[config.mk]
export PLATFORM = ihp-sg13g2
export DESIGN_NAME = musb_mem_port_responder
export DESIGN_NICKNAME = d
export VERILOG_FILES = /design/src/rtl/musb_mem_port_responder_pkg.sv /design/src/rtl/musb_mem_port_responder.sv
export SDC_FILE = /design/constraint.sdc
export NUM_CORES = 1
export LEC_CHECK = 0
export ABC_AREA = 1
export BUFFER_PORTS_ARGS = -buffer_cell sg13g2_buf_2
export CORE_UTILIZATION = 45
export CTS_BUF_LIST = sg13g2_buf_4 sg13g2_buf_8
export DETAILED_ROUTE_END_ITERATION = 16
export PLACE_DENSITY_LB_ADDON = 0.2
export SYNTH_ARGS = -nofsm -noshare
export SYNTH_HDL_FRONTEND = slang
export SYNTH_SLANG_ARGS = --single-unit
export TNS_END_PERCENT = 5
[constraint.sdc]
create_clock -name clk -period 3 [get_ports clk]
set_input_delay 0.3 -clock clk [delete_from_list [all_inputs] [get_ports clk]]
set_output_delay 0.3 -clock clk [all_outputs]
set_load 0.005 [all_outputs]
[src/rtl/musb_mem_port_responder_pkg.sv]
// rtl/musb_mem_port_responder_pkg.sv - shared FSM encodings, limits and address helper
// Imported by the memory-port responder.
package musb_mem_port_responder_pkg;

    typedef enum logic [2:0] {
        ST_IDLE   = 3'd0,
        ST_WAIT   = 3'd1,
        ST_ACCESS = 3'd2,
        ST_READ   = 3'd3,
        ST_RESP   = 3'd4,
        ST_ERR    = 3'd5
    } state_t;

    localparam int WAIT_STATES_MAX = 15;
    localparam int WAIT_CNT_W      = 4;

    // 33-bit span so a region covering the full 32-bit space still compares correctly.
    function automatic logic addr_in_range(input logic [31:0] addr,
                                           input logic [31:0] base,
                                           input int unsigned aw);
        logic [31:0] offset;
        logic [32:0] span;
        offset = addr - base;
        span   = 33'd1 << (aw + 2);
        return ({1'b0, offset} < span);
    endfunction

endpackage

[src/rtl/musb_mem_port_responder.sv]
// rtl/musb_mem_port_responder.sv - bus-port to single-port SRAM responder with wait states
// Range check, optional wait states, one-cycle SRAM strobe, registered ready/error.
module musb_mem_port_responder
    import musb_mem_port_responder_pkg::*;
#(
    parameter int          ADDR_WIDTH  = 10,
    parameter logic [31:0] BASE_ADDR   = 32'h0000_0000,
    parameter int          WAIT_STATES = 0
) (
    input  logic                  clk,
    input  logic                  rst,
    input  logic [31:0]           port_address,
    input  logic [31:0]           port_data_i,
    input  logic [3:0]            port_wr,
    input  logic                  port_enable,
    output logic [31:0]           port_data_o,
    output logic                  port_ready,
    output logic                  port_error,
    output logic                  sram_en,
    output logic [3:0]            sram_we,
    output logic [ADDR_WIDTH-1:0] sram_addr,
    output logic [31:0]           sram_wdata,
    input  logic [31:0]           sram_rdata
);

    localparam logic [WAIT_CNT_W-1:0] WAIT_INIT = WAIT_CNT_W'(WAIT_STATES);

    state_t                  state;
    logic [WAIT_CNT_W-1:0]   wait_cnt;
    logic [ADDR_WIDTH-1:0]   req_word;
    logic [3:0]              req_wr;
    logic [31:0]             req_data;
    logic                    in_range;

    assign in_range = addr_in_range(port_address, BASE_ADDR, ADDR_WIDTH);

    // SRAM side is decoded from state so reset removes the strobe without a clock edge.
    assign sram_en    = (state == ST_ACCESS);
    assign sram_we    = sram_en ? req_wr   : 4'b0000;
    assign sram_addr  = sram_en ? req_word : '0;
    assign sram_wdata = sram_en ? req_data : 32'h0;

    always_ff @(posedge clk or negedge rst) begin
        if (!rst) begin
            state       <= ST_IDLE;
            wait_cnt    <= '0;
            req_word    <= '0;
            req_wr      <= 4'b0000;
            req_data    <= 32'h0;
            port_data_o <= 32'h0;
            port_ready  <= 1'b0;
            port_error  <= 1'b0;
        end else begin
            case (state)
                ST_IDLE: begin
                    if (port_enable) begin
                        req_word <= port_address[ADDR_WIDTH+1:2];
                        req_wr   <= port_wr;
                        req_data <= port_data_i;
                        wait_cnt <= WAIT_INIT;
                        if (!in_range) begin
                            state      <= ST_ERR;
                            port_error <= 1'b1;
                        end else if (WAIT_STATES > 0) begin
                            state <= ST_WAIT;
                        end else begin
                            state <= ST_ACCESS;
                        end
                    end
                end
                ST_WAIT: begin
                    wait_cnt <= wait_cnt - 1'b1;
                    if (!port_enable) begin
                        state <= ST_IDLE;
                    end else if (wait_cnt == WAIT_CNT_W'(1)) begin
                        state <= ST_ACCESS;
                    end
                end
                ST_ACCESS: begin
                    if (req_wr != 4'b0000) begin
                        state      <= ST_RESP;
                        port_ready <= 1'b1;
                    end else begin
                        state <= ST_READ;
                    end
                end
                ST_READ: begin
                    port_data_o <= sram_rdata;
                    port_ready  <= 1'b1;
                    state       <= ST_RESP;
                end
                ST_RESP: begin
                    if (!port_enable) begin
                        port_ready <= 1'b0;
                        state      <= ST_IDLE;
                    end
                end
                ST_ERR: begin
                    if (!port_enable) begin
                        port_error <= 1'b0;
                        state      <= ST_IDLE;
                    end
                end
                default: state <= ST_IDLE;
            endcase
        end
    end

endmodule

==> results of run 1 <==
-- worst max-delay path, delay by kind of cell (launching register included) --
family                 cells  cell delay, ns
buffers and inverters      5            0.67
flip-flops                 1            0.22
AND/OR/NAND/NOR            3            0.37
-- flip-flops by register name (all words and copies together), names as in the netlist --
| register | cells |
|---|---|
| req_wr | 4 |
| state | 3 |
| req_data | 32 |
| port_ready | 1 |
| req_word | 10 |
| wait_cnt | 4 |
| port_error | 1 |
| port_data_o | 32 |
-- report_power, final --
part | internal [mW] | total, mW | switching [mW]
Sequential | 2.36 | 2.55 | 0.190
Clock | 0.411 | 0.701 | 0.290
Combinational | 0.687 | 1.06 | 0.378
-- metal layers --
layer | track usage, % | vias up | part of all wire, %
Metal5 | 0 | - | 0
Metal4 | 0 | 0 | 0.56
Metal3 | 11.49 | 20 | 40
Metal2 | 21.17 | 1272 | 60
Metal1 | - | 1553 | -
-- worst max-delay path by stage --
| stage | start | cells after the start | slack [ns] | to |
|---|---|---|---|---|
| 3_3_place_gp | port_enable | 7 | 1.34 | req_data[28] |
| 6_report | state[1] | 8 | 1.12 | sram_we[3] |
| 5_1_grt | state[1] | 8 | 0.93 | sram_we[3] |
| 3_5_place_dp | port_enable | 7 | 1.31 | req_data[27] |
| 4_1_cts | state[1] | 8 | 1.06 | sram_we[3] |
| 2_1_floorplan | state[1] | 6 | 1.98 | sram_wdata[10] |
-- cells in the mapped netlist, types with 3 or more instances --
library cell     number  area (sq um)
sg13g2_a21oi_1        7         63.50
sg13g2_buf_2          4         36.29
sg13g2_buf_4          3         43.55
sg13g2_buf_8          5         117.9
sg13g2_dfrbpq_1      87          4262
sg13g2_inv_1         12         65.32
sg13g2_mux2_1        76          1379
sg13g2_nand2_1       20         145.2
sg13g2_nand2_2        3         32.66
sg13g2_nand3_1        7         63.50
sg13g2_nor2_1        23         166.9
sg13g2_nor2_2         3         32.66
sg13g2_nor2b_1       46         417.3
sg13g2_nor3_1         4         36.29
sg13g2_o21ai_1        5         45.36
-- metrics by stage --
stage	cells	total power, mW	worst slack [ns]	hold slack [ns]
floorplan	312	3.256	1.978	0.2616
global placement	511	3.610	1.343	0.2795
detailed placement	511	3.653	1.313	0.2868
CTS	537	4.364	1.063	0.1152
global route	537	4.541	0.9339	0.1286
finish	537	4.319	1.119	0.1317
-- cells by family after synthesis --
| group | synth area share, % |
|---|---|
| and+or+nand+nor | 13.46 |
| DFF | 61.03 |
| muxes | 19.75 |
| AOI/OAI and AO/OA | 1.741 |
| buffers and inverters | 4.027 |
-- final cells by class --
| type | count | area share [%] |
|---|---|---|
| timing repair buffer | 212 | 20.55 |
| multi-input combinational | 199 | 26.86 |
| clock buffer | 17 | 4.313 |
| inverter | 13 | 0.8387 |
| clock inverter | 9 | 0.5391 |
| sequential | 87 | 46.90 |
==> impl_metrics.ini, run 1 <==
[outcome]
run_status = finished with violations
violations = fanout limit

[sta]
max_clock_freq_mhz = 531.6
number_of_max_fanout_violations_in_the_final_report = 1
time_the_final_worst_path_needs_with_i_o_delays_and_setup_ns = 1.881
worst_pin_slew_ns = 0.2536
final_max_slew_viol_count = 0
tightest_slew_margin_relative_to_the_limit_pct = 89.89
skew_ns = 0.002030
setup_repair_after_global_routing_missed_its_margin = false
finalSetupTns_ns = 0
report.final.hold_viol_count = 0
setup-violations-final = 0
final.period_utilization_pct = 62.70

[clocking]
cts_buffers = 17
cts_hold_buffers = 0
clock_tree.root_cell = sg13g2_buf_4
clock_latency_on_the_worst_skew_pair_ns = 0.33
clock_path_buffers = 2
tritoncts_clock_tree = done
cts.sinks = 87
postCtsSetupBuffers = 0
total_of_cells_resized_after_clock_tree_synthesis = 0
clk_pin_slew_ns = 0.03
ctsHtreeMaxLevel = 4

[detailed_routing]
antenna_violating_nets_post_route = 0
via_count = 2845
drt-wirelength-per-cell_um = 27.40
drt_pre_antenna_iters = 5
metal3WireLength_mm = 5.869
route.final.wire_length_mm = 14.72
metal4_length_um = 82
drt-metal2-wl_mm = 8.763
route.detailed.vias_per_inst = 5.298
drc_errors = 0
initialDrtViolationCount = 122

[worst_setup_path]
flop2flop_setup_slack_ns = 1.37
crit_path_cell_trace = inv_1 > nor2_2 > nand2_1 > buf_1 > buf_1 > buf_1 > nor2b_1 > buf_2
crit_path_start_kind = register
worst-endpoint-arrival_ns = 1.58
worstSetupPathType = register to primary output
critical_path.slowest_cell = sg13g2_dfrbpq_1
worst_r2r_path_depth = 7
worst_path_most_repeated_cell = sg13g2_buf_1
critPathCaptureType = primary output
crit-reg2reg-capture = req_data[26]
worst_path_required_time_ns = 2.70
crit-reg2reg-launch = state[0]
crit_fanout = 8
max_stage_delay_ns = 0.22

[placement]
placed_cell_area_sq_um = 8646
portBuffers = 181
detailed_place_hpwl_mm = 12.28
globalplace.congestion = 0.5745

[yosys]
yosys.cell_types.count = 22
synthesis.yosys.warnings = 1
postSynth.topFlopCell = sg13g2_dfrbpq_1
ys_ff_latch = 87
syn-mean-instance-area_sq_um = 22.38
syn_inst = 312
post_synthesis_sequential_area_ratio_pct = 61.03
synth.net_count = 415
netlist_area_sq_um = 6984

[hold_path]
hold_path_class = input port to register
worstHoldStart = port_wr[1]
timing.hold.worst_path_depth = 3
min_to = req_wr[1]

[global_routing]
first_pass_grt_wire_length_mm = 22.42
grt_pass1_vias = 3116
initial_antenna_violation_count = 0
gr-total-overflow = 0
largest_net_degree_at_the_start_of_global_routing = 17
global_route.usage.total_pct = 7.872

[finish]
final_cell_mix = 181 x sg13g2_buf_2, 87 x sg13g2_dfrbpq_1, 76 x sg13g2_mux2_1
flow.area_growth_from_synthesis_pct = 30.11
multi_input_logic_area_sq_um = 2440
nFillCells = 791
finish.net_count = 633
fin_area_sq_um = 9087
final_common_cell = sg13g2_buf_2
seqCellArea_sq_um = 4262
count_of_inserted_antenna_diode_cells = 0
utilization_after_layout_pct = 60.66
drive_gt1_share_pct = 38.36

[floorplanning]
num_tap_cells = 0
die_h_um = 159.6
initial_core_util_pct = 46.62
pin_count = 184
die_w_um = 159.6
rows = 32
core_sq_um = 14980
fp.dieArea_sq_um = 25460

[pwr]
power_leakage_nw = 427.9
vdd_drop_max_v = 0.005051
cellPowerDensity_nw_per_um2 = 475.3

[run]
cap_viol_max_count = 0
No activity file was read; power rests on OpenSTA's default activity.
==> run 2, diff against run 1 <==
==> constraint.sdc (replaced) <==
create_clock -name clk -period 1.5 [get_ports clk]
set_input_delay 0.15 -clock clk [delete_from_list [all_inputs] [get_ports clk]]
set_output_delay 0.15 -clock clk [all_outputs]
set_load 0.005 [all_outputs]
==> run 2 against run 1 <==
The flow still finishes with violations (fanout limit). Critical path depth decreased by 1. Setup slack got worse by 0.98 ns. Global-route usage increased by 0.51 points. Total power increased by 100%. Clock power increased by 100%. First-iteration DRC count increased by 28%. Final cell count increased by 15%. Sequential cell count unchanged. Die area unchanged. Largest power group unchanged.
==> impl_metrics.ini, run 2 (synthesis results as in run 1) <==
[pwr]
combinationalPowerShare_pct = 26.0
cellPowerDensity_nw_per_um2 = 847.7
vdd_drop_max_v = 0.01787
clockPowerShare_pct = 16.1
switching_share_of_power_pct = 20.24
power_switching_mw = 1.791
power_leakage_nw = 382.0
p_seq_share_pct = 57.9
post-layout-total-power_mw = 8.853
internal_portion_of_total_power_mw = 7.061

[sta]
report.final.hold_viol_count = 0
number_of_max_fanout_violations_in_the_final_report = 1
final.period_utilization_pct = 90.97
worst_hold_slack_ns = 0.02858
worst_pin_slew_ns = 0.2388
finalSetupTns_ns = 0
skew_ns = 0.003251
setup_repair_after_global_routing_missed_its_margin = false
setup_slack_of_the_critical_path_after_layout_ns = 0.1354
tightest_slew_margin_relative_to_the_limit_pct = 90.48
final_max_slew_viol_count = 0
time_the_final_worst_path_needs_with_i_o_delays_and_setup_ns = 1.365
setup-violations-final = 0
max_clock_freq_mhz = 732.8

[worst_setup_path]
crit-reg2reg-capture = req_data[19]
crit-reg2reg-launch = state[0]
critPathCaptureType = primary output
crit_fanout = 8
worst_r2r_path_depth = 6
worst_setup_path_endpoint = sram_wdata[22]
worst-endpoint-arrival_ns = 1.21
worst_path_required_time_ns = 1.35
flop2flop_setup_slack_ns = 0.26
crit_path_start_kind = register
setup.worst_path.start = state[1]
worstSetupPathType = register to primary output

[detailed_routing]
metal4_length_um = 139
drt-wirelength-per-cell_um = 26.62
route.final.wire_length_mm = 16.51
route.detailed.vias_per_inst = 5.195
initialDrtViolationCount = 156
antenna_violating_nets_post_route = 0
via_count = 3221
drc_errors = 0
drt_pre_antenna_iters = 4
metal3WireLength_mm = 6.260
drt-metal2-wl_mm = 10.11

[finish]
finish.net_count = 716
fin_area_sq_um = 10440
flow.area_growth_from_synthesis_pct = 49.55
final_cell_mix = 188 x sg13g2_buf_2, 86 x sg13g2_dfrbpq_1, 77 x sg13g2_dlygate4sd3_1
drive_gt1_share_pct = 35.32
reg.largest.list = port_data_o: 32 flops, req_data: 32 flops, req_word: 10 flops
count_of_inserted_antenna_diode_cells = 0
stdcell_count = 620
utilization_after_layout_pct = 69.72
nFillCells = 667
final_common_cell = sg13g2_buf_2

[floorplanning]
core_sq_um = 14980
initial_core_util_pct = 46.62
die_h_um = 159.6
rows = 32
num_tap_cells = 0
pin_count = 184
die_w_um = 159.6
fp.dieArea_sq_um = 25460

[clocking]
clock_latency_on_the_worst_skew_pair_ns = 0.34
clk_pin_slew_ns = 0.04
cts_buffers = 17
clock_tree.root_cell = sg13g2_buf_4
clock_path_buffers = 2
ctsHtreeMaxLevel = 4
tritoncts_clock_tree = done
cts.sinks = 87

[global_routing]
initial_antenna_violation_count = 0
grt_pass1_vias = 3449
gr-total-overflow = 0
largest_net_degree_at_the_start_of_global_routing = 17
global_route.usage.total_pct = 8.380
first_pass_grt_wire_length_mm = 24.13

[outcome]
run_status = finished with violations
violations = fanout limit

[hold_path]
timing.hold.worst_path_depth = 2
hold_path_class = input port to register

[placement]
cell_total_after_placement = 516
portBuffers = 181
placed_cell_area_sq_um = 8715
place_ws_ns = 0.2723
globalplace.congestion = 0.5765
detailed_place_hpwl_mm = 12.22

[run]
cap_viol_max_count = 0
## run 2: cell count changes in the layout (fill, tap and decap cells not counted), sizes merged
cell         change
dlygate4sd3     +77
buf              +6
## run 2: worst min-delay path by stage
stage,to,start
3_3_place_gp,wait_cnt[3],wait_cnt[3]
5_1_grt,port_data_o[30],sram_rdata[30]
2_1_floorplan,port_data_o[0],rst
3_5_place_dp,wait_cnt[3],wait_cnt[3]
6_report,port_data_o[30],sram_rdata[30]
4_1_cts,port_data_o[9],sram_rdata[9]
## run 2: layer usage
metal	track usage, %	part of all wire (%)	vias to the layer above
Metal1	-	-	1719
Metal2	22.81	61	1464
Metal4	0	0.84	0
Metal5	0	0	-
Metal3	12.02	38	38
## run 2: critical path, cell delays in order, from the launching register on
cell	delay, ns
sg13g2_dfrbpq_2	0.21
sg13g2_inv_1	0.07
sg13g2_nor2_2	0.09
sg13g2_nand2_2	0.10
sg13g2_buf_2	0.12
sg13g2_buf_4	0.10
sg13g2_nor2b_1	0.09
sg13g2_buf_2	0.10
## run 2: power groups by stage
stage | clock [mW] | sequential (mW) | combinational, mW
2_1_floorplan | 0 | 5.05 | 1.46
3_3_place_gp | 0 | 5.12 | 2.13
3_5_place_dp | 0 | 5.15 | 2.17
4_1_cts | 1.45 | 5.12 | 2.28
5_1_grt | 1.56 | 5.22 | 2.51
6_report | 1.42 | 5.12 | 2.31
## run 2: what timing repair did
action,in CTS,in global routing
resized for setup,2,6
pin swaps,0,1
setup buffers,0,1
hold buffers,55,22
setup endpoints to repair,13,35
hold endpoints to repair,55,22
## run 2: final cells by class
| class | instances | area, sq um | share of cell area [%] |
|---|---|---|---|
| Sequential cell | 87 | 4264 | 40.83 |
| Multi-Input combinational cell | 199 | 2444 | 23.40 |
| Clock inverter | 9 | 48.99 | 0.4691 |
| Inverter | 13 | 76.20 | 0.7297 |
| Timing Repair Buffer | 295 | 3219 | 30.82 |
| Clock buffer | 17 | 391.9 | 3.753 |
==> run 3, diff against run 2 <==
--- a/config.mk
+++ b/config.mk
@@ -10,6 +10,7 @@
 export CORE_UTILIZATION = 45
 export CTS_BUF_LIST = sg13g2_buf_4 sg13g2_buf_8
 export DETAILED_ROUTE_END_ITERATION = 16
+export MAX_ROUTING_LAYER = Metal4
 export PLACE_DENSITY_LB_ADDON = 0.2
 export SYNTH_ARGS = -nofsm -noshare
 export SYNTH_HDL_FRONTEND = slang
==> run 3 against run 2 <==
Critical path type unchanged. Global-route usage up 3.3 points. Die area unchanged. Clock-buffer cell count did not move. First-iteration DRC count decreased by 23%. Hold slack barely moved. Via count increased by 1.7%. Sequential power about the same. Clock power is essentially flat. Fmax shrank 0.36%. The run still ends with fanout limit unresolved. Final cell count is the same. Largest power group unchanged. Register-to-register slack about the same.
==> impl_metrics.ini, run 3 (synthesis results as in run 1) <==
[detailed_routing]
via_count = 3276
antenna_violating_nets_post_route = 0
route.final.wire_length_mm = 16.53
route.detailed.vias_per_inst = 5.284
initialDrtViolationCount = 120
drt-wirelength-per-cell_um = 26.67
drc_errors = 0
drt_pre_antenna_iters = 7

[placement]
place_ws_ns = 0.2723
cell_total_after_placement = 516
portBuffers = 181
placed_cell_area_sq_um = 8715
detailed_place_hpwl_mm = 12.22
globalplace.congestion = 0.7235

[hold_path]
hold_path_class = input port to register

[clocking]
clock_path_buffers = 2
cts.sinks = 87
tritoncts_clock_tree = done
clock_tree.root_cell = sg13g2_buf_4
clock_latency_on_the_worst_skew_pair_ns = 0.34
ctsHtreeMaxLevel = 4
clk_pin_slew_ns = 0.04
cts_buffers = 17

[finish]
finish.net_count = 716
drive_gt1_share_pct = 35.32
final_common_cell = sg13g2_buf_2
flow.area_growth_from_synthesis_pct = 49.55
reg.largest.list = port_data_o: 32 flops, req_data: 32 flops, req_word: 10 flops
final_cell_mix = 188 x sg13g2_buf_2, 86 x sg13g2_dfrbpq_1, 77 x sg13g2_dlygate4sd3_1
stdcell_count = 620
fin_area_sq_um = 10440
utilization_after_layout_pct = 69.72
nFillCells = 667
count_of_inserted_antenna_diode_cells = 0

[sta]
worst_pin_slew_ns = 0.2353
tightest_slew_margin_relative_to_the_limit_pct = 90.62
skew_ns = 0.003270
final_max_slew_viol_count = 0
time_the_final_worst_path_needs_with_i_o_delays_and_setup_ns = 1.370
setup_repair_after_global_routing_missed_its_margin = false
final.period_utilization_pct = 91.30
setup-violations-final = 0
number_of_max_fanout_violations_in_the_final_report = 1
finalSetupTns_ns = 0
report.final.hold_viol_count = 0
max_clock_freq_mhz = 730.2
worst_hold_slack_ns = 0.02839
setup_slack_of_the_critical_path_after_layout_ns = 0.1305

[outcome]
violations = fanout limit
run_status = finished with violations

[global_routing]
global_route.usage.total_pct = 11.66
grt_pass1_vias = 3467
largest_net_degree_at_the_start_of_global_routing = 17
initial_antenna_violation_count = 0
first_pass_grt_wire_length_mm = 24.18
gr-total-overflow = 0

[pwr]
switching_share_of_power_pct = 20.29
combinationalPowerShare_pct = 26.1
power_leakage_nw = 382.0
power_switching_mw = 1.798
post-layout-total-power_mw = 8.859
vdd_drop_max_v = 0.01778
cellPowerDensity_nw_per_um2 = 848.3
p_seq_share_pct = 57.8
clockPowerShare_pct = 16.1
internal_portion_of_total_power_mw = 7.061

[worst_setup_path]
worst-endpoint-arrival_ns = 1.22
critPathCaptureType = primary output
crit_fanout = 8
worst_path_required_time_ns = 1.35
crit_path_start_kind = register
worstSetupPathType = register to primary output

[floorplanning]
initial_core_util_pct = 46.62
core_sq_um = 14980
pin_count = 184
die_h_um = 159.6
num_tap_cells = 0
rows = 32
die_w_um = 159.6
fp.dieArea_sq_um = 25460

[run]
cap_viol_max_count = 0
## run 3: cell type report
class | instances | area [sq um] | share of cell area (%)
Sequential cell | 87 | 4264 | 40.83
Timing Repair Buffer | 295 | 3219 | 30.82
Multi-Input combinational cell | 199 | 2444 | 23.40
Clock buffer | 17 | 391.9 | 3.753
Inverter | 13 | 76.20 | 0.7297
Clock inverter | 9 | 48.99 | 0.4691
## run 3: repair_timing
action                                 4_1_cts  5_1_grt
setup endpoints to repair                   13       35
pin swaps                                    0        1
resized for setup                            2        6
setup buffers                                0        1
endpoints found under the hold margin       55       22
hold buffers                                55       22
## run 3: critical path, stage by stage, from the launching register on
cell,delay [ns]
sg13g2_dfrbpq_2,0.21
sg13g2_inv_1,0.07
sg13g2_nor2_2,0.09
sg13g2_nand2_2,0.10
sg13g2_buf_2,0.12
sg13g2_buf_4,0.10
sg13g2_nor2b_1,0.09
sg13g2_buf_2,0.10
## run 3: layer usage
metal | vias up | GRT usage [%] | wire, um
Metal1 | 1719 | - | -
Metal2 | 1515 | 22.99 | 9992
Metal3 | 42 | 11.92 | 6325
Metal4 | 0 | 0 | 215
Metal5 | - | - | 0
## run 3: power groups by stage
stage	clock (mW)	sequential (mW)	combinational (mW)
after floorplan	0	5.05	1.46
after global placement	0	5.12	2.13
after detailed placement	0	5.15	2.17
after CTS	1.45	5.12	2.28
after global routing	1.56	5.22	2.51
final	1.42	5.12	2.31
## run 3: final timing paths
kind	from	end	slack [ns]	cells after the start
worst max-delay path	state[1]	sram_wdata[22]	0.13	7
worst min-delay path	sram_rdata[30]	port_data_o[30]	0.03	2
worst max register to register	state[0]	req_data[19]	0.25	6
worst min register to register	wait_cnt[3]	wait_cnt[3]	0.29	1
max in group asynchronous	rst	port_data_o[0]	0.92	4
min in group asynchronous	rst	req_wr[3]	0.06	1
